This design was run with modified .lib files in place of the original ASAP7 PDK's. Gate delays, capacitances and power were changed (see the excerpt below), so these are not the results of the original ASAP7. The PDK's .lef, .gds and wire RC files are unchanged.

### config.mk
export PLATFORM = asap7
export DESIGN_NAME = hazard_ctrl_sb_flat
export DESIGN_NICKNAME = d
export VERILOG_FILES = /design/src/rtl/hazard_ctrl_sb_if.sv /design/src/rtl/hazard_ctrl_sb.sv /design/src/flat_wrapper.sv
export SDC_FILE = /design/constraint.sdc
export NUM_CORES = 1
export LEC_CHECK = 0
export BUFFER_PORTS_ARGS = -buffer_cell BUFx2_ASAP7_75t_R
export CORE_ASPECT_RATIO = 1.1
export CORE_MARGIN = 1
export CORE_UTILIZATION = 62
export CORNER = WC
export CTS_CLUSTER_DIAMETER = 5
export DETAILED_ROUTE_END_ITERATION = 7
export GPL_TIMING_DRIVEN = 0
export PLACE_DENSITY_LB_ADDON = 0.12
export SYNTH_ARGS = -nofsm -noshare
export SYNTH_HDL_FRONTEND = slang
export SYNTH_SLANG_ARGS = --single-unit
export WC_NLDM_LIB_FILES = /design/modified/asap7sc7p5t_AO_RVT_SS_nldm_211120.lib /design/modified/asap7sc7p5t_INVBUF_RVT_SS_nldm_220122.lib /design/modified/asap7sc7p5t_OA_RVT_SS_nldm_211120.lib /design/modified/asap7sc7p5t_SIMPLE_RVT_SS_nldm_211120.lib /design/modified/asap7sc7p5t_SEQ_RVT_SS_nldm_220123.lib
### constraint.sdc
# times in ps, capacitances in fF
create_clock -name clk -period 990 [get_ports clk]
set_input_delay 99 -clock clk [delete_from_list [all_inputs] [get_ports clk]]
set_output_delay 99 -clock clk [all_outputs]
set_load 1 [all_outputs]
### src/rtl/hazard_ctrl_sb_if.sv
// rtl/hazard_ctrl_sb_if.sv - pipeline-side signal bundle for the hazard controller
//
// Groups every non-clock/reset signal of hazard_ctrl_sb.
//   slave  : the hazard controller (reads pipeline state, drives stall/flush/forward selects)
//   master : the pipeline (drives pipeline state, observes controls)
// Pipeline inputs : rs1_d, rs2_d, rs1_e, rs2_e, rd_e, mem_read_e, fwd_rd, fwd_we,
//                   long_issue_e, long_done, long_rd, redirect_e, mem_stall
// Controls out    : fwd_a_e, fwd_b_e, stall_f, stall_d, flush_d, flush_e, sb_busy
// HAZARD_PERF_EN  : adds perf_stall_cyc, perf_lu_evt, perf_flush_evt (32b counters)
interface hazard_ctrl_sb_if #(
    parameter int REG_AW     = 5,
    parameter int FWD_STAGES = 2
);
    localparam int SEL_W = $clog2(FWD_STAGES + 1);

    logic [REG_AW-1:0]            rs1_d;
    logic [REG_AW-1:0]            rs2_d;
    logic [REG_AW-1:0]            rs1_e;
    logic [REG_AW-1:0]            rs2_e;
    logic [REG_AW-1:0]            rd_e;
    logic                         mem_read_e;
    logic [FWD_STAGES*REG_AW-1:0] fwd_rd;
    logic [FWD_STAGES-1:0]        fwd_we;
    logic                         long_issue_e;
    logic                         long_done;
    logic [REG_AW-1:0]            long_rd;
    logic                         redirect_e;
    logic                         mem_stall;
    logic [SEL_W-1:0]             fwd_a_e;
    logic [SEL_W-1:0]             fwd_b_e;
    logic                         stall_f;
    logic                         stall_d;
    logic                         flush_d;
    logic                         flush_e;
    logic                         sb_busy;
`ifdef HAZARD_PERF_EN
    logic [31:0]                  perf_stall_cyc;
    logic [31:0]                  perf_lu_evt;
    logic [31:0]                  perf_flush_evt;
`endif

    modport slave (
        input  rs1_d, rs2_d, rs1_e, rs2_e, rd_e, mem_read_e, fwd_rd, fwd_we,
               long_issue_e, long_done, long_rd, redirect_e, mem_stall,
`ifdef HAZARD_PERF_EN
        output perf_stall_cyc, perf_lu_evt, perf_flush_evt,
`endif
        output fwd_a_e, fwd_b_e, stall_f, stall_d, flush_d, flush_e, sb_busy
    );

    modport master (
        output rs1_d, rs2_d, rs1_e, rs2_e, rd_e, mem_read_e, fwd_rd, fwd_we,
               long_issue_e, long_done, long_rd, redirect_e, mem_stall,
`ifdef HAZARD_PERF_EN
        input  perf_stall_cyc, perf_lu_evt, perf_flush_evt,
`endif
        input  fwd_a_e, fwd_b_e, stall_f, stall_d, flush_d, flush_e, sb_busy
    );
endinterface

### src/rtl/hazard_ctrl_sb.sv
// rtl/hazard_ctrl_sb.sv - forwarding, load-use/scoreboard stall and redirect flush control
//
// Ports:
//   clk   : core clock
//   rst_n : synchronous reset, active low
//   hz    : hazard_ctrl_sb_if.slave bundle (pipeline state in, stall/flush/forward controls out)
// Parameters: REG_AW (register index width), FWD_STAGES (forwarding producers, 0 = youngest),
//   FLUSH_CYCLES (cycles flush_d is held after a redirect, >= 1).
// Optional feature macro: HAZARD_PERF_EN (saturating stall/load-use/redirect event counters).
module hazard_ctrl_sb #(
    parameter int REG_AW       = 5,
    parameter int FWD_STAGES   = 2,
    parameter int FLUSH_CYCLES = 1
) (
    input  logic           clk,
    input  logic           rst_n,
    hazard_ctrl_sb_if.slave hz
);
    localparam int SEL_W    = $clog2(FWD_STAGES + 1);
    localparam int NUM_REGS = 2 ** REG_AW;
    localparam int CNT_W    = (FLUSH_CYCLES > 1) ? $clog2(FLUSH_CYCLES) : 1;
    localparam logic [CNT_W-1:0] CNT_LOAD = CNT_W'(FLUSH_CYCLES - 1);

    logic [NUM_REGS-1:0] pending;
    logic [NUM_REGS-1:0] pending_nxt;
    logic [NUM_REGS-1:0] set_vec;
    logic [NUM_REGS-1:0] clr_vec;
    logic [CNT_W-1:0]    flush_cnt;
    logic [CNT_W-1:0]    flush_cnt_nxt;
    logic                lu;
    logic                sb;
    logic                fw;

    // Scan oldest to youngest so the youngest matching producer is the last writer.
    always_comb begin
        hz.fwd_a_e = '0;
        hz.fwd_b_e = '0;
        for (int k = FWD_STAGES - 1; k >= 0; k--) begin
            if (hz.fwd_we[k] && hz.rs1_e != '0 && hz.fwd_rd[k*REG_AW +: REG_AW] == hz.rs1_e)
                hz.fwd_a_e = SEL_W'(k + 1);
            if (hz.fwd_we[k] && hz.rs2_e != '0 && hz.fwd_rd[k*REG_AW +: REG_AW] == hz.rs2_e)
                hz.fwd_b_e = SEL_W'(k + 1);
        end
    end

    // Issue is held off by mem_stall (the E instr is not really accepted), but a
    // completing writeback always retires. Set wins over clear on the same register.
    always_comb begin
        set_vec = '0;
        clr_vec = '0;
        if (hz.long_issue_e && !hz.mem_stall && hz.rd_e != '0)
            set_vec = NUM_REGS'(1) << hz.rd_e;
        if (hz.long_done)
            clr_vec = NUM_REGS'(1) << hz.long_rd;
        pending_nxt    = (pending & ~clr_vec) | set_vec;
        pending_nxt[0] = 1'b0;
    end

    assign lu = hz.mem_read_e && hz.rd_e != '0 && (hz.rd_e == hz.rs1_d || hz.rd_e == hz.rs2_d);
    assign sb = pending[hz.rs1_d] || pending[hz.rs2_d];
    assign fw = flush_cnt != '0;
    assign hz.sb_busy = |pending;

    // The redirect cycle itself is the first flush cycle, so the counter only
    // covers the remaining FLUSH_CYCLES-1 cycles. Inside the window D holds
    // wrong-path instructions, so their load-use/scoreboard hazards are ignored.
    always_comb begin
        hz.stall_f    = 1'b0;
        hz.stall_d    = 1'b0;
        hz.flush_d    = 1'b0;
        hz.flush_e    = 1'b0;
        flush_cnt_nxt = flush_cnt;
        if (hz.mem_stall) begin
            hz.stall_f = 1'b1;
            hz.stall_d = 1'b1;
        end else if (hz.redirect_e) begin
            hz.flush_d    = 1'b1;
            hz.flush_e    = 1'b1;
            flush_cnt_nxt = CNT_LOAD;
        end else if (fw) begin
            hz.flush_d    = 1'b1;
            flush_cnt_nxt = flush_cnt - 1'b1;
        end else if (lu || sb) begin
            hz.stall_f = 1'b1;
            hz.stall_d = 1'b1;
            hz.flush_e = 1'b1;
        end
    end

    always_ff @(posedge clk) begin
        if (!rst_n) begin
            pending   <= '0;
            flush_cnt <= '0;
        end else begin
            pending   <= pending_nxt;
            flush_cnt <= flush_cnt_nxt;
        end
    end

`ifdef HAZARD_PERF_EN
    logic lu_stall;
    logic lu_stall_q;

    assign lu_stall = !hz.mem_stall && !hz.redirect_e && !fw && lu;

    always_ff @(posedge clk) begin
        if (!rst_n) begin
            lu_stall_q         <= 1'b0;
            hz.perf_stall_cyc  <= '0;
            hz.perf_lu_evt     <= '0;
            hz.perf_flush_evt  <= '0;
        end else begin
            lu_stall_q <= lu_stall;
            if (hz.stall_d && hz.perf_stall_cyc != '1)
                hz.perf_stall_cyc <= hz.perf_stall_cyc + 1'b1;
            if (lu_stall && !lu_stall_q && hz.perf_lu_evt != '1)
                hz.perf_lu_evt <= hz.perf_lu_evt + 1'b1;
            if (hz.redirect_e && hz.perf_flush_evt != '1)
                hz.perf_flush_evt <= hz.perf_flush_evt + 1'b1;
        end
    end
`endif
endmodule

### src/flat_wrapper.sv
// flat-port wrapper written by rule: the top's interface ports become plain ports
module hazard_ctrl_sb_flat 
#(
    parameter int REG_AW       = 5,
    parameter int FWD_STAGES   = 2,
    parameter int FLUSH_CYCLES = 1
)
  (clk, rst_n, hz_rs1_d, hz_rs2_d, hz_rs1_e, hz_rs2_e, hz_rd_e, hz_mem_read_e, hz_fwd_rd, hz_fwd_we, hz_long_issue_e, hz_long_done, hz_long_rd, hz_redirect_e, hz_mem_stall, hz_fwd_a_e, hz_fwd_b_e, hz_stall_f, hz_stall_d, hz_flush_d, hz_flush_e, hz_sb_busy);
  hazard_ctrl_sb_if #(.REG_AW(REG_AW), .FWD_STAGES(FWD_STAGES)) hz_i ();
  input  logic clk;
  input  logic rst_n;
  input wire logic [$bits(hz_i.rs1_d)-1:0] hz_rs1_d;
  input wire logic [$bits(hz_i.rs2_d)-1:0] hz_rs2_d;
  input wire logic [$bits(hz_i.rs1_e)-1:0] hz_rs1_e;
  input wire logic [$bits(hz_i.rs2_e)-1:0] hz_rs2_e;
  input wire logic [$bits(hz_i.rd_e)-1:0] hz_rd_e;
  input wire logic [$bits(hz_i.mem_read_e)-1:0] hz_mem_read_e;
  input wire logic [$bits(hz_i.fwd_rd)-1:0] hz_fwd_rd;
  input wire logic [$bits(hz_i.fwd_we)-1:0] hz_fwd_we;
  input wire logic [$bits(hz_i.long_issue_e)-1:0] hz_long_issue_e;
  input wire logic [$bits(hz_i.long_done)-1:0] hz_long_done;
  input wire logic [$bits(hz_i.long_rd)-1:0] hz_long_rd;
  input wire logic [$bits(hz_i.redirect_e)-1:0] hz_redirect_e;
  input wire logic [$bits(hz_i.mem_stall)-1:0] hz_mem_stall;
  output wire logic [$bits(hz_i.fwd_a_e)-1:0] hz_fwd_a_e;
  output wire logic [$bits(hz_i.fwd_b_e)-1:0] hz_fwd_b_e;
  output wire logic [$bits(hz_i.stall_f)-1:0] hz_stall_f;
  output wire logic [$bits(hz_i.stall_d)-1:0] hz_stall_d;
  output wire logic [$bits(hz_i.flush_d)-1:0] hz_flush_d;
  output wire logic [$bits(hz_i.flush_e)-1:0] hz_flush_e;
  output wire logic [$bits(hz_i.sb_busy)-1:0] hz_sb_busy;
  assign hz_i.rs1_d = hz_rs1_d;
  assign hz_i.rs2_d = hz_rs2_d;
  assign hz_i.rs1_e = hz_rs1_e;
  assign hz_i.rs2_e = hz_rs2_e;
  assign hz_i.rd_e = hz_rd_e;
  assign hz_i.mem_read_e = hz_mem_read_e;
  assign hz_i.fwd_rd = hz_fwd_rd;
  assign hz_i.fwd_we = hz_fwd_we;
  assign hz_i.long_issue_e = hz_long_issue_e;
  assign hz_i.long_done = hz_long_done;
  assign hz_i.long_rd = hz_long_rd;
  assign hz_i.redirect_e = hz_redirect_e;
  assign hz_i.mem_stall = hz_mem_stall;
  assign hz_fwd_a_e = hz_i.fwd_a_e;
  assign hz_fwd_b_e = hz_i.fwd_b_e;
  assign hz_stall_f = hz_i.stall_f;
  assign hz_stall_d = hz_i.stall_d;
  assign hz_flush_d = hz_i.flush_d;
  assign hz_flush_e = hz_i.flush_e;
  assign hz_sb_busy = hz_i.sb_busy;
  hazard_ctrl_sb #(.REG_AW(REG_AW), .FWD_STAGES(FWD_STAGES), .FLUSH_CYCLES(FLUSH_CYCLES)) u_core (.clk(clk), .rst_n(rst_n), .hz(hz_i));
endmodule
### asap7_excerpts/config.mk
# From asap7/config.mk (excerpt)
# The design's config.mk overrides what is set with ?=.
export DONT_USE_CELLS          = *x1p*_ASAP7* *xp*_ASAP7*
export DONT_USE_CELLS          += SDF* ICG*
export PLACE_DENSITY ?= 0.60
export MIN_ROUTING_LAYER       ?= M2
export MIN_CLK_ROUTING_LAYER   ?= M4
export MAX_ROUTING_LAYER       ?= M7
### asap7_excerpts/tech.lef
# From asap7/lef/asap7_tech_1x_201209.lef (excerpt)
LAYER M2
  TYPE ROUTING ;
  DIRECTION HORIZONTAL ;
  WIDTH 0.018 ;
  PITCH 0.045 0.036 ;
END M2
LAYER M3
  TYPE ROUTING ;
  DIRECTION VERTICAL ;
  PITCH 0.036 ;
  WIDTH 0.018 ;
END M3
LAYER M4
  TYPE ROUTING ;
  DIRECTION HORIZONTAL ;
  PITCH 0.048 ;
  WIDTH 0.024 ;
END M4
LAYER M5
  TYPE ROUTING ;
  DIRECTION VERTICAL ;
  PITCH 0.048 ;
  WIDTH 0.024 ;
END M5
LAYER M6
  TYPE ROUTING ;
  DIRECTION HORIZONTAL ;
  PITCH 0.064 ;
  WIDTH 0.032 ;
END M6
LAYER M7
  TYPE ROUTING ;
  DIRECTION VERTICAL ;
  PITCH 0.064 ;
  WIDTH 0.032 ;
  TYPE ROUTING ;
  DIRECTION VERTICAL ;
END M7
# From asap7/lef/asap7sc7p5t_28_R_1x_220121a.lef (excerpt)
SITE asap7sc7p5t
  CLASS CORE ;
  SIZE 0.054 BY 0.270 ;
END asap7sc7p5t
### asap7_excerpts/setRC.tcl
# From asap7/setRC.tcl (excerpt)
# Resistance in kohm and capacitance in fF, per um of wire. Final timing uses extracted values instead.
set_layer_rc -layer M2 -resistance 4.62311E-02 -capacitance 1.84542E-01
set_layer_rc -layer M3 -resistance 3.63251E-02 -capacitance 1.53955E-01
set_layer_rc -layer M4 -resistance 2.03083E-02 -capacitance 1.89434E-01
set_layer_rc -layer M5 -resistance 1.93005E-02 -capacitance 1.71593E-01
set_layer_rc -layer M6 -resistance 1.18619E-02 -capacitance 1.76146E-01
set_layer_rc -layer M7 -resistance 1.25311E-02 -capacitance 1.47030E-01
set_wire_rc -signal -resistance 3.23151E-02 -capacitance 1.73323E-01
set_wire_rc -clock -resistance 5.13971E-02 -capacitance 1.44549E-01
### asap7_excerpts/modified/cells.lib
/* modified .lib (not the original values) */
/* An excerpt, not the whole library; the values are the modified ones that the flow read. Cells:
   for some kinds of gate, the type with the most instances after synthesis (run 1). It also covers
   part of the worst setup path after layout (run 1). Some of that path's arcs have their delay
   table, with only the index points near the path's slews and loads. Where several tables fit an
   arc's edges, the slowest sets its delay; tables that set no delay on this path are left out.
   Further tables are examples, with their first few index points only. All files have the units and
   conditions of the first. Everything else is left out. */
/* /design/modified/asap7sc7p5t_AO_RVT_SS_nldm_211120.lib (modified) */
library (asap7sc7p5t_AO_RVT_SS_nldm_211120) {
  delay_model : table_lookup;
  capacitive_load_unit (1,ff);
  leakage_power_unit : "1pW";
  time_unit : "1ps";
  voltage_unit : "1V";
  input_threshold_pct_fall : 50;
  input_threshold_pct_rise : 50;
  nom_voltage : 0.63;
  output_threshold_pct_fall : 50;
  output_threshold_pct_rise : 50;
  slew_lower_threshold_pct_fall : 10;
  slew_lower_threshold_pct_rise : 10;
  slew_upper_threshold_pct_fall : 90;
  slew_upper_threshold_pct_rise : 90;
  lu_table_template (delay_template_7x7_x1) {
    variable_1 : input_net_transition;
    variable_2 : total_output_net_capacitance;
  }
  cell (AO21x1_ASAP7_75t_R) {
    area : 0.08748;
    pin (Y) {
      direction : output;
      function : "(A1 * A2) + (B)";
      max_capacitance : 46.08;
      timing () {
        related_pin : "A2";
        timing_sense : positive_unate;
        timing_type : combinational;
        cell_fall (delay_template_7x7_x1) {
          index_1 ("20, 40, 80");
          index_2 ("0.72, 1.44, 2.88");
          values ( \
            "32.7014, 37.2763, 45.1823", \
            "38.4522, 42.9665, 50.8931", \
            "46.2973, 51.1757, 59.4184" \
          );
        }
      }
    }
    pin (A1) {
      direction : input;
      capacitance : 0.391025;
      rise_capacitance : 0.391025;
      fall_capacitance : 0.385366;
    }
    pin (A2) {
      direction : input;
      capacitance : 0.401472;
      rise_capacitance : 0.401291;
      fall_capacitance : 0.401472;
    }
    pin (B) {
      direction : input;
      capacitance : 0.402147;
      rise_capacitance : 0.399259;
      fall_capacitance : 0.402147;
    }
  }
  cell (AO32x1_ASAP7_75t_R) {
    area : 0.11664;
    pin (Y) {
      direction : output;
      function : "(A1 * A2 * A3) + (B1 * B2)";
      max_capacitance : 46.08;
      timing () {
        related_pin : "B2";
        timing_sense : positive_unate;
        timing_type : combinational;
        when : "(A1 * A2 * !A3 * B1)";
        cell_fall (delay_template_7x7_x1) {
          index_1 ("10, 20, 40");
          index_2 ("0.72, 1.44");
          values ( \
            "44.4481, 49.647", \
            "47.0937, 52.4011", \
            "53.621, 58.9036" \
          );
        }
      }
    }
    pin (A1) {
      direction : input;
      capacitance : 0.354903;
      rise_capacitance : 0.352721;
      fall_capacitance : 0.354903;
    }
    pin (A2) {
      direction : input;
      capacitance : 0.290969;
      rise_capacitance : 0.290969;
      fall_capacitance : 0.288931;
    }
    pin (A3) {
      direction : input;
      capacitance : 0.327677;
      rise_capacitance : 0.327677;
      fall_capacitance : 0.324774;
    }
    pin (B1) {
      direction : input;
      capacitance : 0.315698;
      rise_capacitance : 0.315698;
      fall_capacitance : 0.315519;
    }
    pin (B2) {
      direction : input;
      capacitance : 0.283551;
      rise_capacitance : 0.283551;
      fall_capacitance : 0.280367;
    }
  }
  cell (AOI21x1_ASAP7_75t_R) {
    area : 0.11664;
    leakage_power () {
      value : 3364.31;
    }
    pin (Y) {
      direction : output;
      function : "(!A1 * !B) + (!A2 * !B)";
      max_capacitance : 23.04;
    }
    pin (A1) {
      direction : input;
      capacitance : 0.782382;
      rise_capacitance : 0.775816;
      fall_capacitance : 0.782382;
    }
    pin (A2) {
      direction : input;
      capacitance : 0.672868;
      rise_capacitance : 0.672868;
      fall_capacitance : 0.671158;
    }
    pin (B) {
      direction : input;
      capacitance : 0.810426;
      rise_capacitance : 0.810426;
      fall_capacitance : 0.808822;
    }
  }
}
/* /design/modified/asap7sc7p5t_INVBUF_RVT_SS_nldm_220122.lib (modified) */
library (asap7sc7p5t_INVBUF_RVT_SS_nldm_211120) {
  lu_table_template (delay_template_7x7_x1) {
    variable_1 : input_net_transition;
    variable_2 : total_output_net_capacitance;
  }
  cell (BUFx2_ASAP7_75t_R) {
    area : 0.0729;
    leakage_power () {
      value : 4073.54;
    }
    pin (Y) {
      direction : output;
      function : "A";
      max_capacitance : 92.16;
    }
    pin (A) {
      direction : input;
      capacitance : 0.400135;
      rise_capacitance : 0.400135;
      fall_capacitance : 0.400036;
    }
  }
  cell (BUFx6f_ASAP7_75t_R) {
    area : 0.1458;
    pin (Y) {
      direction : output;
      function : "A";
      max_capacitance : 184.32;
      timing () {
        related_pin : "A";
        timing_sense : positive_unate;
        timing_type : combinational;
        cell_fall (delay_template_7x7_x1) {
          index_1 ("5, 10, 20");
          index_2 ("2.88, 5.76");
          values ( \
            "21.0912, 24.1349", \
            "22.7926, 25.7788", \
            "25.9274, 28.9733" \
          );
        }
      }
    }
    pin (A) {
      direction : input;
      capacitance : 0.8842;
      rise_capacitance : 0.8842;
      fall_capacitance : 0.883236;
    }
  }
  cell (INVx1_ASAP7_75t_R) {
    area : 0.04374;
    leakage_power () {
      value : 1782.04;
    }
    pin (Y) {
      direction : output;
      function : "!A";
      max_capacitance : 46.08;
      timing () {
        related_pin : "A";
        timing_sense : negative_unate;
        timing_type : combinational;
        cell_rise (delay_template_7x7_x1) {
          index_1 ("5, 10");
          index_2 ("0.72, 1.44");
          values ( \
            "11.4264, 16.8168", \
            "13.4613, 18.8889" \
          );
        }
      }
    }
    pin (A) {
      direction : input;
      capacitance : 0.648218;
      rise_capacitance : 0.648218;
      fall_capacitance : 0.647485;
    }
  }
}
/* /design/modified/asap7sc7p5t_OA_RVT_SS_nldm_211120.lib (modified) */
library (asap7sc7p5t_OA_RVT_SS_nldm_211120) {
  lu_table_template (delay_template_7x7_x1) {
    variable_1 : input_net_transition;
    variable_2 : total_output_net_capacitance;
  }
  power_lut_template (power_template_7x7_x1) {
    variable_1 : input_transition_time;
    variable_2 : total_output_net_capacitance;
  }
  cell (OA211x2_ASAP7_75t_R) {
    area : 0.11664;
    leakage_power () {
      value : 5230.2;
    }
    pin (Y) {
      direction : output;
      function : "(A1 * B * C) + (A2 * B * C)";
      max_capacitance : 92.16;
      timing () {
        related_pin : "C";
        timing_sense : positive_unate;
        timing_type : combinational;
        when : "(A1 * A2 * B)";
        cell_fall (delay_template_7x7_x1) {
          index_1 ("20, 40");
          index_2 ("1.44, 2.88, 5.76");
          values ( \
            "56.0379, 61.8895, 71.0085", \
            "62.9411, 68.7599, 77.921" \
          );
        }
      }
      internal_power () {
        related_pin : "C";
        when : "(!A1 * A2 * B)";
        rise_power (power_template_7x7_x1) {
          index_1 ("5, 10, 20");
          index_2 ("1.44, 2.88");
          values ( \
            "0.108153, 0.110987", \
            "0.107644, 0.110487", \
            "0.106749, 0.109817" \
          );
        }
      }
    }
    pin (A1) {
      direction : input;
      capacitance : 0.348439;
      rise_capacitance : 0.346542;
      fall_capacitance : 0.348439;
    }
    pin (A2) {
      direction : input;
      capacitance : 0.37068;
      rise_capacitance : 0.37068;
      fall_capacitance : 0.370334;
    }
    pin (B) {
      direction : input;
      capacitance : 0.281005;
      rise_capacitance : 0.281005;
      fall_capacitance : 0.27715;
    }
    pin (C) {
      direction : input;
      capacitance : 0.28887;
      rise_capacitance : 0.28887;
      fall_capacitance : 0.283567;
    }
  }
}
/* /design/modified/asap7sc7p5t_SIMPLE_RVT_SS_nldm_211120.lib (modified) */
library (asap7sc7p5t_SIMPLE_RVT_SS_nldm_211120) {
  lu_table_template (delay_template_7x7_x1) {
    variable_1 : input_net_transition;
    variable_2 : total_output_net_capacitance;
  }
  power_lut_template (power_template_7x7_x1) {
    variable_1 : input_transition_time;
    variable_2 : total_output_net_capacitance;
  }
  cell (AND3x1_ASAP7_75t_R) {
    area : 0.08748;
    leakage_power () {
      value : 3905.2;
    }
    pin (Y) {
      direction : output;
      function : "(A * B * C)";
      max_capacitance : 46.08;
      timing () {
        related_pin : "A";
        timing_sense : positive_unate;
        timing_type : combinational;
        cell_rise (delay_template_7x7_x1) {
          index_1 ("5, 10, 20");
          index_2 ("0.72, 1.44");
          values ( \
            "27.8322, 32.8953", \
            "28.8828, 33.916", \
            "31.2909, 36.339" \
          );
        }
      }
    }
    pin (A) {
      direction : input;
      capacitance : 0.598048;
      rise_capacitance : 0.59628;
      fall_capacitance : 0.598048;
    }
    pin (B) {
      direction : input;
      capacitance : 0.557135;
      rise_capacitance : 0.557135;
      fall_capacitance : 0.547163;
    }
    pin (C) {
      direction : input;
      capacitance : 0.556274;
      rise_capacitance : 0.556274;
      fall_capacitance : 0.544374;
    }
  }
  cell (NAND2x1_ASAP7_75t_R) {
    area : 0.08748;
    leakage_power () {
      value : 2141.79;
    }
    pin (Y) {
      direction : output;
      function : "(!A) + (!B)";
      max_capacitance : 46.08;
      timing () {
        related_pin : "A";
        timing_sense : negative_unate;
        timing_type : combinational;
        cell_rise (delay_template_7x7_x1) {
          index_1 ("5, 10, 20");
          index_2 ("0.72, 1.44, 2.88");
          values ( \
            "15.0962, 19.883, 29.2549", \
            "16.7544, 21.5823, 30.9931", \
            "20.3222, 25.1208, 34.5319" \
          );
        }
      }
    }
    pin (A) {
      direction : input;
      capacitance : 0.767666;
      rise_capacitance : 0.767666;
      fall_capacitance : 0.740709;
    }
    pin (B) {
      direction : input;
      capacitance : 0.767289;
      rise_capacitance : 0.767212;
      fall_capacitance : 0.767289;
    }
  }
  cell (NOR2x1_ASAP7_75t_R) {
    area : 0.08748;
    leakage_power () {
      value : 3868.24;
    }
    pin (Y) {
      direction : output;
      function : "(!A * !B)";
      max_capacitance : 46.08;
      timing () {
        related_pin : "A";
        timing_sense : negative_unate;
        timing_type : combinational;
        cell_fall (delay_template_7x7_x1) {
          index_1 ("40, 80");
          index_2 ("0.72, 1.44");
          values ( \
            "36.9076, 44.218", \
            "50.8284, 60.6539" \
          );
        }
      }
    }
    pin (A) {
      direction : input;
      capacitance : 0.987215;
      rise_capacitance : 0.958747;
      fall_capacitance : 0.987215;
    }
    pin (B) {
      direction : input;
      capacitance : 1.00344;
      rise_capacitance : 1.00344;
      fall_capacitance : 1.00163;
    }
  }
  cell (OR5x1_ASAP7_75t_R) {
    area : 0.11664;
    leakage_power () {
      value : 1257.06;
    }
    pin (Y) {
      direction : output;
      function : "(A) + (B) + (C) + (D) + (E)";
      max_capacitance : 46.08;
      timing () {
        related_pin : "E";
        timing_sense : positive_unate;
        timing_type : combinational;
        cell_fall (delay_template_7x7_x1) {
          index_1 ("20, 40");
          index_2 ("0.72, 1.44");
          values ( \
            "88.4561, 96.9536", \
            "92.156, 100.649" \
          );
        }
      }
    }
    pin (A) {
      direction : input;
      capacitance : 0.434752;
      rise_capacitance : 0.434752;
      fall_capacitance : 0.432878;
    }
    pin (B) {
      direction : input;
      capacitance : 0.391265;
      rise_capacitance : 0.385653;
      fall_capacitance : 0.391265;
    }
    pin (C) {
      direction : input;
      capacitance : 0.389875;
      rise_capacitance : 0.382568;
      fall_capacitance : 0.389875;
    }
    pin (D) {
      direction : input;
      capacitance : 0.391027;
      rise_capacitance : 0.382421;
      fall_capacitance : 0.391027;
    }
    pin (E) {
      direction : input;
      capacitance : 0.424503;
      rise_capacitance : 0.415007;
      fall_capacitance : 0.424503;
    }
  }
  cell (XNOR2x2_ASAP7_75t_R) {
    area : 0.16038;
    leakage_power () {
      value : 5247.94;
    }
    pin (Y) {
      direction : output;
      function : "(A * B) + (!A * !B)";
      max_capacitance : 92.16;
      timing () {
        related_pin : "A";
        timing_sense : positive_unate;
        timing_type : combinational;
        when : "B";
        cell_rise (delay_template_7x7_x1) {
          index_1 ("5, 10, 20");
          index_2 ("1.44, 2.88, 5.76");
          values ( \
            "47.6943, 56.4963, 71.7047", \
            "49.6737, 58.4788, 73.6886", \
            "53.5748, 62.3638, 77.5783" \
          );
        }
      }
      internal_power () {
        related_pin : "B";
        when : "!A";
        rise_power (power_template_7x7_x1) {
          index_1 ("5, 10, 20");
          index_2 ("1.44, 2.88");
          values ( \
            "0.22393, 0.227125", \
            "0.221881, 0.225008", \
            "0.219859, 0.223005" \
          );
        }
      }
    }
    pin (A) {
      direction : input;
      capacitance : 0.830016;
      rise_capacitance : 0.829267;
      fall_capacitance : 0.830016;
    }
    pin (B) {
      direction : input;
      capacitance : 0.790088;
      rise_capacitance : 0.790088;
      fall_capacitance : 0.711756;
    }
  }
}
/* /design/modified/asap7sc7p5t_SEQ_RVT_SS_nldm_220123.lib (modified) */
library (asap7sc7p5t_SEQ_RVT_SS_nldm_220123) {
  lu_table_template (delay_template_7x7) {
    variable_1 : input_net_transition;
    variable_2 : total_output_net_capacitance;
  }
  power_lut_template (passive_power_template_7x1) {
    variable_1 : input_transition_time;
  }
  cell (DFFHQNx1_ASAP7_75t_R) {
    area : 0.2916;
    leakage_power () {
      value : 4848.29;
    }
    pin (QN) {
      direction : output;
      function : "IQN";
      max_capacitance : 46.08;
      timing () {
        related_pin : "CLK";
        timing_sense : non_unate;
        timing_type : rising_edge;
        cell_rise (delay_template_7x7) {
          index_1 ("40, 80, 160");
          index_2 ("2.88, 5.76");
          values ( \
            "86.1245, 104.07", \
            "94.9331, 112.88", \
            "107.431, 125.383" \
          );
        }
      }
    }
    pin (CLK) {
      direction : input;
      capacitance : 0.428772;
      rise_capacitance : 0.428704;
      fall_capacitance : 0.428772;
      internal_power () {
        when : "(!D * !QN)";
        fall_power (passive_power_template_7x1) {
          index_1 ("5, 10");
          values ( \
            "0.397146, 0.395295" \
          );
        }
      }
    }
    pin (D) {
      direction : input;
      capacitance : 0.503737;
      rise_capacitance : 0.503737;
      fall_capacitance : 0.497911;
    }
    ff (IQN,IQNN) {
      clocked_on : "CLK";
      next_state : "!D";
    }
  }
}
The following results are with the modified .lib, not the original.
Word-level counts from Yosys, hierarchy flattened
Index checks and enable logic that the tools add are counted.
- register bits after elaboration: 33
- logic and storage cells: 58
- output and inout bits: 9
- input port bits: 49
- $lt $le $gt $ge: 2
- multiplexer cells: 21
- reductions and logical operators: 20
- eq/ne operators: 6
- shift operators: 2
- bitwise operators: 3
- $add $sub $neg: 1
- operators with widths (kind ; number):
    32-bit two-way mux ; 2
    1-bit by 5-bit << shifter with 32-bit output, first input constant ; 2
    32-bit bitwise AND ; 1
    32-bit inverter ; 1
    32-bit OR ; 1
    32-bit OR reduction ; 1
    5-bit == test ; 6
    5-bit nonzero test ; 3
    1-bit two-way mux ; 13
    1-bit logical AND ; 12
    5-bit by 6-bit < comparator with 1-bit output, second input constant ; 2
    1-bit binary-select mux with 5-bit select ; 2
    2-bit two-way mux ; 4
    1-bit logical OR ; 3
    1-bit zero test ; 1
    1-bit subtractor, second input constant ; 1

Logic depth before layout (Yosys ltp)
Gate-level depths: netlist (run 1).
- depth in word-level cells: 8
- mapped depth: 10

Worst setup path after synthesis (run 1)
No wires, ideal clock.
- path kind: input to output
- start point: in hz_rs1_d[0]
- end point: out hz_stall_f
- data required time: 891.0 ps
- buffers on the path: 3
- path slack: 409.3 ps
- cell stages on the path: 10
- arrival: 481.7 ps
- cells stage by stage: BUFx4f -> INVx2 -> AND2x2 -> AO32x1 -> OR5x1 -> OA211x2 -> OR3x1 -> AO21x1 -> BUFx6f -> BUFx2
- longest elaborated chain between the ends: 8
- ends and longest elaborated chain (element ; line ; source):
    start, declared ; flat_wrapper.sv:12 ; input wire logic [$bits(hz_i.rs1_d)-1:0] hz_rs1_d;
    1-bit binary-select mux with 5-bit select or 5-bit == test (tied branches) ; hazard_ctrl_sb.sv:60, hazard_ctrl_sb.sv:59 ;
    1-bit two-way mux (implied by the code) or 1-bit logical OR (tied branches) ; hazard_ctrl_sb.sv:60, hazard_ctrl_sb.sv:59 ;
    1-bit logical OR or 1-bit logical AND (tied branches) ; hazard_ctrl_sb.sv:60, hazard_ctrl_sb.sv:59 ;
    1-bit logical OR (*) ; hazard_ctrl_sb.sv:83 ; end else if (lu || sb) begin
    1-bit two-way mux (*) (4 in a row) ; -- ;
    end, declared ; flat_wrapper.sv:27 ; output wire logic [$bits(hz_i.stall_f)-1:0] hz_stall_f;
Mark *: on every way between the ends. The rest lies on a longest branch, timed or not. The select of a mux whose other input is x is not followed.

Final worst setup path (run 1)
- start point: reg u_core.pending[28]
- end point: out hz_stall_f
- longest elaborated chain between the ends: 8
- ends and longest elaborated chain (element ; line ; source):
    start, declared ; hazard_ctrl_sb.sv:24 ; logic [NUM_REGS-1:0] pending;
    start signal, assigned ; hazard_ctrl_sb.sv:95 ; pending <= pending_nxt;
    1-bit binary-select mux with 5-bit select ; hazard_ctrl_sb.sv:60 ; assign sb = pending[hz.rs1_d] || pending[hz.rs2_d];
    1-bit two-way mux (implied by the code) ; hazard_ctrl_sb.sv:60 ;
    1-bit logical OR (*) ; hazard_ctrl_sb.sv:60 ;
    1-bit logical OR (*) ; hazard_ctrl_sb.sv:83 ;
    1-bit two-way mux (*) ; hazard_ctrl_sb.sv:83 ;
    1-bit two-way mux (*) ; hazard_ctrl_sb.sv:80 ; end else if (fw) begin
    1-bit two-way mux (*) ; hazard_ctrl_sb.sv:76 ; end else if (hz.redirect_e) begin
    1-bit two-way mux (*) ; hazard_ctrl_sb.sv:73 ; if (hz.mem_stall) begin
Marked as above.

The excerpt's cells in the synthesized netlist (run 1)
- cells by type (library cell ; number ; area of all instances (um^2)):
    INVx1 ; 40 ; 1.750
    BUFx2 ; 36 ; 2.624
    OA211x2 ; 33 ; 3.849
    NAND2x1 ; 33 ; 2.887
    DFFHQNx1 ; 31 ; 9.040
    AOI21x1 ; 28 ; 3.266
    XNOR2x2 ; 26 ; 4.170
    AND3x1 ; 26 ; 2.274
    AO21x1 ; 16 ; 1.400
    NOR2x1 ; 11 ; 0.962
    AO32x1 ; 7 ; 0.816
    OR5x1 ; 6 ; 0.700
    BUFx6f ; 5 ; 0.729
    other types (14) ; 89 ; 9.185
    all cells ; 387 ; 43.653

Slew, load and delay along the final worst setup path (run 1)
With extracted wires. A load is pins plus wire; the timer also models wire resistance, so a delay can differ from the table's value at that load.
- path kind: register to output
- clock arrival at the launching flip-flop: 66.3 ps
- arc by arc (library cell ; pins ; edge in and out ; input wire delay (ps) ; slew at the input (ps) ; fanout ; output load (fF) ; cell delay (ps) ; output arrival (ps)):
    DFFHQNx1 ; CLK to QN ; rise to rise ; 0.0 ; 41.8 ; 4 ; 4.57 ; 96.7 ; 163.1
    NOR2x1 ; A to Y ; rise to fall ; 0.7 ; 71.8 ; 1 ; 0.46 ; 44.6 ; 208.4
    AO21x1 ; B to Y ; fall to fall ; 0.0 ; 40.7 ; 1 ; 0.52 ; 38.4 ; 246.8
    AO32x1 ; B2 to Y ; fall to fall ; 0.1 ; 13.5 ; 1 ; 1.03 ; 47.6 ; 294.5
    OR5x1 ; E to Y ; fall to fall ; 0.2 ; 21.6 ; 1 ; 0.34 ; 84.2 ; 378.9
    OA211x2 ; C to Y ; fall to fall ; 0.0 ; 25.9 ; 1 ; 0.82 ; 55.5 ; 434.5
    OR3x1 ; C to Y ; fall to fall ; 0.1 ; 19.5 ; 2 ; 0.91 ; 57.1 ; 491.7
    AO21x1 ; A2 to Y ; fall to fall ; 0.0 ; 24.5 ; 1 ; 0.91 ; 35.2 ; 527.0
    BUFx6f ; A to Y ; fall to fall ; 0.0 ; 17.0 ; 2 ; 1.00 ; 23.0 ; 550.0
    BUFx2 ; A to Y ; fall to fall ; 0.1 ; 8.2 ; 1 ; 0.49 ; 23.1 ; 573.2
    BUFx2 ; A to Y ; fall to fall ; 0.0 ; 9.2 ; 1 ; 1.10 ; 25.2 ; 598.4
- arrival: 598.5 ps
- data required time: 891.0 ps
- path slack: 292.5 ps

The following results are with the modified .lib, not the original.
==> results of run 1 <==
==> final cells by class <==
| class | count | area share, % |
|---|---|---|
| Inverter | 43 | 3.85 |
| Tap cell | 64 | 3.73 |
| Multi-Input combinational cell | 265 | 56.5 |
| Clock buffer | 7 | 1.55 |
| Timing Repair Buffer | 50 | 7.29 |
| Sequential cell | 31 | 18.1 |
| Buffer | 48 | 8.87 |
| Clock inverter | 1 | 0.117 |
==> worst max-delay path: stages (launching register included) <==
cell	delay [ps]
DFFHQNx1	97
NOR2x1	45
AO21x1	38
AO32x1	48
OR5x1	84
OA211x2	56
OR3x1	57
AO21x1	35
BUFx6f	23
BUFx2	23
BUFx2	25
==> worst max-delay path by stage <==
stage | from | endpoint | slack, ps | depth (start not counted)
after floorplan | hz_rs1_d[0] | hz_stall_f | 409 | 10
final | u_core.pending[28] | hz_stall_f | 293 | 10
after detailed placement | hz_rs1_d[1] | hz_stall_f | 344 | 11
after global routing | u_core.pending[28] | hz_stall_f | 272 | 10
after global placement | hz_rs2_d[1] | hz_stall_f | 345 | 11
after CTS | u_core.pending[28] | hz_stall_f | 290 | 10
==> cell usage after synthesis (all sizes together) <==
master  instances
AOI21          28
OA21           22
OR5             6
OA222           1
INV            43
OA211          33
AND5            8
AND3           26
AOI22           1
XNOR2          26
AO21           16
AO32            7
AND4           20
DFFHQN         31
NAND2          33
NOR2           11
OR3             6
OR4             1
AND2           20
BUF            48
==> power groups by stage <==
stage	combinational [mW]	sequential [mW]	clock, mW
final	0.0207	0.0262	0.0196
after floorplan	0.0147	0.0272	0
after detailed placement	0.0205	0.0273	0
after global placement	0.0202	0.0273	0
after global routing	0.0215	0.0262	0.0203
after CTS	0.0205	0.0262	0.0195
==> cells by family after synthesis <==
logic type             synth area share (%)
AND/OR/NAND/NOR                        27.9
AO/OA/AOI/OAI                          27.3
buffers and inverters                  14.6
flip-flops                             20.7
XOR/XNOR                               9.55
==> per-stage QoR <==
step | cells | power [mW]
floorplan | 387 | 0.0419
global placement | 501 | 0.0475
detailed placement | 501 | 0.0478
CTS | 509 | 0.0663
global route | 509 | 0.0681
finish | 509 | 0.0665
==> per-layer routing <==
metal / vias to the layer above / global-route usage (%)
M7: - / 0
M6: 0 / 0
M5: 0 / 5.20
M4: 56 / 2.62
M3: 277 / 26.1
M2: 1917 / 22.2
M1: 1458 / -
==> summary.md, run 1 <==
| Metric | Value |
|---|---|
| Status | `finished clean` |
| # port buffers | `50` |
| Reg-to-reg endpoint | `u_core.pending[14]` |
| Seq/Total Area, Yosys | `20.7%` |
| Clock root buffer | `BUFx2` |
| Final hold vios | `0` |
| Fmax | `1.43 GHz` |
| Worst Setup End Kind | `primary output` |
| Area taken by multi-input logic gates | `28.3 µm²` |
| Max cap viols | `0` |
| Top Registers | `u_core.pending x31` |
| First-pass GRT wire length | `1.58 mm` |
| # IOs | `58` |
| H-tree depth | `2` |
| Num rows | `32` |
| Synth unique cells | `27` |
| Mapped Area | `43.7 µm²` |
| Clk Latency, worst-skew pair | `66 ps` |
| #FFs+latches synth | `31` |
| Clock network fraction of total power | `29.4%` |
| Initial drt markers | `91` |
| CTS tree | `built` |
| Drt total wl | `1.01 mm` |
| Die width | `10 µm` |
| Post-Syn Area per Cell | `0.113 µm²` |
| PnR worst setup slack | `293 ps` |
| CTS Buf Count | `5` |
| Total negative slack | `0 ps` |
| Crit Path Max Fanout | `4` |
| Biggest register | `u_core.pending` |
| ANT cells | `0` |
| Clock buffer depth | `2` |
| CP Data Required Time | `891 ps` |
| Fill cell count | `413` |
| Dpl cell area | `49.2 µm²` |
| CP arrival | `598 ps` |
| Slew HR | `48.7%` |
| Comb power frac | `31.1%` |
| Max-slew violations | `0` |
| DR WL/cell | `1.98 µm` |
| Worst hold slack | `81.4 ps` |
| Reg2Reg Launch Point | `u_core.pending[14]` |
| TritonRoute pass-1 iters | `4` |
| Commonest cells after routing, fill and taps aside | `BUFx2, INVx1, OA211x2, NAND2x1, DFFHQNx1` |
| Switch share | `30.3%` |
| Area share of the largest cell type after synthesis | `20.7%` |
| Hold depth | `3` |
| Clock Pin Slew Worst Setup and Hold Paths | `42 ps` |
| Core Region | `68.6 µm²` |
| Full die area | `108 µm²` |
| Hold path start | `rst_n` |
| Worst reg2reg setup slack | `803 ps` |
| Initial Util | `63.6%` |
| Drt drc | `0` |
| Worst clock skew | `0 ps` |
| RSZ-0062 raised after global routing | `no` |
| Ranking of synthesized cells by area | `DFFHQNx1, XNOR2x2, OA211x2, AOI21x1, NAND2x1` |
| Top Layer Used | `M5` |
| Wire length on M2 | `331 µm` |
| RD Place Congestion | `0.639` |
| Crit path time final | `697 ps` |
| Post-CTS setup buffer count | `0` |
| Post_cts resized | `0` |
| Die Span Y | `10.8 µm` |
| Vias | `3708` |
| Synth-to-layout area growth | `14.5%` |
| Area leader, netlist | `DFFHQNx1` |
| M3 wire length | `529 µm` |
| Net Switching | `0.0201 mW` |
| Total track usage | `11.6%` |
| Max reg flops | `31` |
| DP HPWL | `848 µm` |
| Worst VDD drop | `0.000486 V` |
| Post-Syn Nets | `436` |
| DR WL M4 | `94 µm` |
| FF-to-FF path depth | `3` |
| Worst Hold Class | `input pin to register` |
| Final #Nets | `493` |
| Setup violators final | `0` |
| Fin crit share | `70.5%` |
| Pleak | `1440 nW` |
| Synth Warn # | `1` |
| Clock sinks | `31` |
| Vias per cell | `7.28` |
| Register area | `9.04 µm²` |
| Final core occ | `72.9%` |
| Final ANT Viol Nets | `0` |
| Commonest non-fill, non-tap cell in the layout | `BUFx2` |
| Design Area, Final | `50.0 µm²` |
| Post-Synthesis Cells | `387` |
| Worst-Margin Slew | `164 ps` |
| Setup CP Type | `register to primary output` |
| Flop pwr share | `39.4%` |
| Share of cells above drive strength 1 | `47.6%` |
| Internal Power | `0.0449 mW` |
| Pwr dens | `1330 nW/µm²` |
| Startpoint Class | `register` |
| Largest net degree at the start of global routing | `11` |
| Vias in the first global route | `3573` |
| Gr ovfl total | `0` |
| Hold buffer count at CTS | `0` |
| Place WS | `344 ps` |
| Hold Crit Endpoint | `u_core.pending[7]` |
Power figures use the tool's default switching activity.
==> inputs of run 2 (changes only) <==
Settings changed: CORE_UTILIZATION 62 to 52.
Clock period 990 ps to 610 ps, I/O delays scaled along.
The following results are with the modified .lib, not the original.
==> run 2 against run 1 <==
Effect of this change:
- critical path depth fell by 2
- via count decreased by 1.1%
- clock skew did not move
- worst hold slack worse by 39 ps
- die area increased by 15%
- critical endpoint is now hz_stall_d
- largest cell class unchanged
==> summary.md, run 2 (synthesized netlist as in run 1, its figures left out) <==
| Metric | Value |
|---|---|
| Max-slew violations | `0` |
| Clock buffer depth | `2` |
| ANT cells | `0` |
| Worst clock skew | `0 ps` |
| FF-to-FF path depth | `4` |
| TritonRoute pass-1 iters | `4` |
| Vias in the first global route | `3470` |
| Worst Hold Class | `input pin to register` |
| Worst VDD drop | `0.000775 V` |
| DP HPWL | `866 µm` |
| Vias | `3668` |
| Initial drt markers | `95` |
| Pleak | `1440 nW` |
| Worst hold slack | `42.9 ps` |
| Full die area | `125 µm²` |
| RD Place Congestion | `0.581` |
| Commonest cells after routing, fill and taps aside | `BUFx2, INVx1, OA211x2, NAND2x1, DFFHQNx1` |
| Status | `finished clean` |
| Reg-to-reg endpoint | `u_core.pending[28]` |
| CTS tree | `built` |
| Initial Util | `53.1%` |
| Max reg flops | `31` |
| Die width | `10.7 µm` |
| Slew HR | `49.4%` |
| Hold depth | `3` |
| Biggest register | `u_core.pending` |
| Worst-Margin Slew | `162 ps` |
| Reg2Reg Launch Point | `u_core.pending[28]` |
| Final #Nets | `492` |
| Dpl cell area | `49.3 µm²` |
| Core Region | `82.2 µm²` |
| Largest net degree at the start of global routing | `11` |
| CP Data Required Time | `549 ps` |
| Vias per cell | `7.14` |
| # IOs | `58` |
| # port buffers | `50` |
| Num rows | `35` |
| Drt drc | `0` |
| Setup violators final | `0` |
| Fill cell count | `483` |
| Hold Crit Endpoint | `u_core.pending[7]` |
| Fin crit share | `97.5%` |
| Share of cells above drive strength 1 | `47.5%` |
| Gr ovfl total | `0` |
| CP arrival | `534 ps` |
| Hold buffer count at CTS | `0` |
| Setup CP Type | `register to primary output` |
| First-pass GRT wire length | `1.62 mm` |
| Die Span Y | `11.6 µm` |
| Worst Setup End Kind | `primary output` |
| Total track usage | `10.3%` |
| Final ANT Viol Nets | `0` |
| Fmax | `1.68 GHz` |
| Pwr dens | `2120 nW/µm²` |
| Hold path start | `rst_n` |
| H-tree depth | `2` |
| Design Area, Final | `50.0 µm²` |
| Commonest non-fill, non-tap cell in the layout | `BUFx2` |
| Clock Pin Slew Worst Setup and Hold Paths | `42 ps` |
| Clk Latency, worst-skew pair | `65 ps` |
| Synth-to-layout area growth | `14.5%` |
| Final hold vios | `0` |
| Top Registers | `u_core.pending x31` |
| RSZ-0062 raised after global routing | `yes` |
| CTS Buf Count | `5` |
| Worst reg2reg setup slack | `406 ps` |
| Startpoint Class | `register` |
| DR WL/cell | `2.03 µm` |
| Drt total wl | `1.04 mm` |
| Clock sinks | `31` |
| Crit Path Max Fanout | `3` |
| Crit path time final | `595 ps` |
| Clock root buffer | `BUFx2` |
| Max cap viols | `0` |
[run 2: cell types whose count changed in the layout (fill, tap and decap cells not counted)]
| cell | change |
|---|---|
| BUFx2 | -2 |
| BUFx6f | -2 |
| BUFx3 | +3 |
[run 2: how the worst max path moves through the flow]
| stage | cells past startpoint | startpoint | end | slack (ps) |
|---|---|---|---|---|
| after floorplan | 9 | u_core.pending[28] | hz_stall_f | 80 |
| after global placement | 10 | u_core.pending[28] | hz_stall_f | 34 |
| after detailed placement | 10 | u_core.pending[28] | hz_stall_f | 32 |
| after CTS | 9 | u_core.pending[20] | hz_flush_e | 4 |
| after global routing | 8 | u_core.pending[28] | hz_stall_d | -1 |
| final | 8 | u_core.pending[28] | hz_stall_d | 15 |
[run 2: final cells by class]
| cell class | instances | area (µm²) | share of cell area [%] |
|---|---|---|---|
| sequential | 31 | 9.04 | 18.1 |
| timing repair buffer | 52 | 3.83 | 7.67 |
| clock buffer | 7 | 0.773 | 1.55 |
| inverter | 43 | 1.92 | 3.85 |
| clock inverter | 1 | 0.0583 | 0.117 |
| buffer | 45 | 4.07 | 8.14 |
| tap | 70 | 2.04 | 4.08 |
| multi-input combinational | 265 | 28.3 | 56.5 |
[run 2: routing by layer]
| layer | part of all wire, % | GRT usage (%) | up-vias | wire [µm] |
|---|---|---|---|---|
| M7 | 0 | 0 | - | 0 |
| M6 | 0 | 0 | 0 | 0 |
| M5 | 3.9 | 3.57 | 0 | 41 |
| M4 | 7.7 | 1.99 | 34 | 80 |
| M3 | 53 | 23.0 | 222 | 551 |
| M2 | 35 | 20.9 | 1956 | 369 |
| M1 | - | - | 1456 | - |
[run 2: where the power goes]
part	internal [mW]	switching [mW]	total, mW
clock	0.0156	0.0158	0.0314
combinational	0.0148	0.0161	0.0322
sequential	0.0419	0.000460	0.0425
total	0.0723	0.0324	0.106
[run 2: stage by stage]
stage	TNS [ps]	worst slack [ps]	power [mW]	cells	util, %
detailed placement	0	32.0	0.0770	507	60.1
global placement	0	34.5	0.0766	507	60.1
global route	-2.27	-1.25	0.110	514	60.9
CTS	0	4.04	0.107	515	61.0
floorplan	0	80.2	0.0672	387	-
finish	0	15.4	0.106	514	60.9
[run 2: worst max-delay path, cell delays in order, from the launching register on]
cell,delay (ps)
DFFHQNx1,88
NOR2x1,39
AO21x1,36
AO32x1,47
OR5x1,81
OA211x2,56
OR3x1,57
AO21x1,36
BUFx2,29
[run 2: what timing repair did]
item	in CTS	in global routing
setup endpoints to repair	3	1
pin swaps	11	7
resized for setup	0	1
setup buffers	2	0
==> inputs of run 3 (changes only) <==
Settings changed: ABC_AREA set to 1, ABC_CLOCK_PERIOD_IN_PS set to 610, CORE_UTILIZATION 52 to 38.
The following results are with the modified .lib, not the original.
==> run 3 against run 2 <==
Effect of this change:
- worst hold slack got worse by 25 ps
- combinational power rose by 9.3%
- sequential cell count did not move
- core utilization fell by 16 points
- critical path type unchanged
- largest power group unchanged
- highest routed layer unchanged
==> summary.md, run 3 <==
| Metric | Value |
|---|---|
| Status | `finished clean` |
| #FFs+latches synth | `31` |
| RSZ-0062 raised after global routing | `no` |
| Setup violators final | `0` |
| Synth-to-layout area growth | `14.7%` |
| DP HPWL | `1.03 mm` |
| Final ANT Viol Nets | `0` |
| Largest net degree at the start of global routing | `11` |
| Slowest CP cell | `DFFHQNx1` |
| Post-Syn Nets | `474` |
| Vias per cell | `6.80` |
| Dpl cell area | `54.0 µm²` |
| Fraction of registers with async set/reset | `0%` |
| ANT cells | `0` |
| Fmax | `2.16 GHz` |
| Area leader, netlist | `DFFHQNx1` |
| H-tree depth | `2` |
| Share of cells above drive strength 1 | `29.6%` |
| Worst clock skew | `0 ps` |
| Largest family of logic cells by synthesized area | `compound AO/OA/AOI/OAI gates` |
| # port buffers | `50` |
| Die Span Y | `13.8 µm` |
| RD Place Congestion | `0.593` |
| Slew HR | `74.2%` |
| CTS tree | `built` |
| Drt total wl | `1.27 mm` |
| Biggest register | `u_core.pending` |
| Worst Setup End Kind | `primary output` |
| Drt drc | `0` |
| Fill cell count | `678` |
| Register area | `9.04 µm²` |
| Synth Warn # | `1` |
| Mapped Area | `47.9 µm²` |
| TritonRoute pass-1 iters | `4` |
| Critical path's most frequent cell | `OAI21x1` |
| Ys flop type | `DFFHQNx1` |
| Initial Util | `38.8%` |
| Total negative slack | `0 ps` |
| Top Registers | `u_core.pending x31` |
| Ranking of synthesized cells by area | `DFFHQNx1, AOI21x1, NAND2x1, AO21x1, OAI21x1` |
| # IOs | `58` |
| Die width | `12.7 µm` |
| Startpoint Class | `register` |
| Pwr dens | `2050 nW/µm²` |
| Adder-Cell Fraction of Synth Area | `0%` |
| Fin crit share | `75.9%` |
| Commonest non-fill, non-tap cell in the layout | `NAND2x1` |
| Crit path time final | `463 ps` |
| Gr ovfl total | `0` |
| XOR/XNOR Fraction of Synth Area | `5.05%` |
| Clk Latency, worst-skew pair | `68 ps` |
| DR WL/cell | `2.23 µm` |
| Design Area, Final | `54.9 µm²` |
| Top cells by count, synth | `NAND2x1, AOI21x1, INVx1, AO21x1, DFFHQNx1` |
| CP Data Required Time | `549 ps` |
| Clock sinks | `31` |
| Max reg flops | `31` |
| Clock buffer depth | `2` |
| Post-Syn Area per Cell | `0.113 µm²` |
| Post_cts resized | `0` |
| First-pass GRT wire length | `1.97 mm` |
| Clock root buffer | `BUFx4` |
| Crit Path Max Fanout | `4` |
| Post-Synthesis Cells | `425` |
| Num rows | `43` |
| Max cap viols | `0` |
| Final #Nets | `531` |
| Final hold vios | `0` |
| Clock Pin Slew Worst Setup and Hold Paths | `27 ps` |
| Synth unique cells | `34` |
| Vias in the first global route | `3764` |
| Post-layout total power | `0.113 mW` |
| Vias | `3872` |
| Setup CP Type | `register to primary output` |
| Post-CTS setup buffer count | `0` |
| Worst-Margin Slew | `82.5 ps` |
| Core Region | `124 µm²` |
| Worst Hold Class | `input pin to register` |
| CTS Buf Count | `5` |
| Worst VDD drop | `0.000789 V` |
| Hold buffer count at CTS | `0` |
| CP arrival | `402 ps` |
| Total track usage | `8.90%` |
| Area share of the largest cell type after synthesis | `18.9%` |
| Full die area | `175 µm²` |
| CP peak stage delay | `93 ps` |
| Seq/Total Area, Yosys | `18.9%` |
| Max-slew violations | `0` |
| Area taken by multi-input logic gates | `33.7 µm²` |
| Most numerous cell in the Yosys netlist | `NAND2x1` |
| Crit-path cells | `INVx1 -> NAND2x1 -> AOI21x1 -> OAI21x1 -> AOI21x1 -> OAI21x1 -> NAND3x1 -> OAI21x1 -> NAND2x1 -> BUFx2 -> BUFx2` |
| Commonest cells after routing, fill and taps aside | `NAND2x1, AOI21x1, BUFx2, INVx1, AO21x1` |
| Final core occ | `44.5%` |
| Compound-Gate Fraction of Synth Area | `34.1%` |
| Initial drt markers | `81` |
| Pleak | `1370 nW` |
| Simple-gate share of the synthesized area | `31.2%` |
==> run 3: final timing paths <==
path | startpoint | to | slack [ps] | cells past startpoint
setup / recovery | u_core.pending[10] | hz_stall_f | 147 | 11
hold reg to reg | u_core.pending[5] | u_core.pending[5] | 102 | 2
setup reg to reg | u_core.pending[24] | u_core.pending[24] | 427 | 3
hold / removal | rst_n | u_core.pending[8] | 17 | 3
==> run 3: layout make-up <==
| class | instances | share of cell area (%) |
|---|---|---|
| buffer | 23 | 4.62 |
| clock buffer | 8 | 1.65 |
| inverter | 52 | 4.75 |
| multi-input combinational | 319 | 61.3 |
| sequential | 31 | 16.5 |
| tap | 86 | 4.56 |
| timing repair buffer | 50 | 6.63 |
==> run 3: worst max-delay path: cells and delay by family (launching register included) <==
kind            cells  cell delay [ps]
compound gates      5               93
buf+inv             3               79
flops               1               93
simple gates        3               66
==> run 3: cell families (layout without fill, tap and decap cells) <==
logic type,after synthesis,in the layout
AO/OA/AOI/OAI,143,143
buffers and inverters,75,133
XOR/XNOR,15,15
flip-flops,31,31
AND/OR/NAND/NOR,161,161
==> run 3: per-stage QoR <==
stage	std cells	worst slack [ps]	hold slack, ps
global route	569	124	15.8
detailed placement	561	184	91.8
CTS	569	143	15.8
floorplan	425	243	62.5
global placement	561	189	91.8
finish	569	147	17.5
==> run 3: per-layer routing <==
metal	routed length, µm	share of wire [%]	GRT usage [%]
M3	645	51	18.6
M5	42	3.3	2.40
M6	0	0	0
M7	0	0	0
M2	499	39	20.4
M4	83	6.5	1.56
==> run 3: report_power, final <==
group,switching (mW),leakage [nW],internal [mW]
clock,0.0155,33.6,0.0190
sequential,0.000519,120,0.0422
combinational,0.0203,1220,0.0137
total,0.0363,1370,0.0749
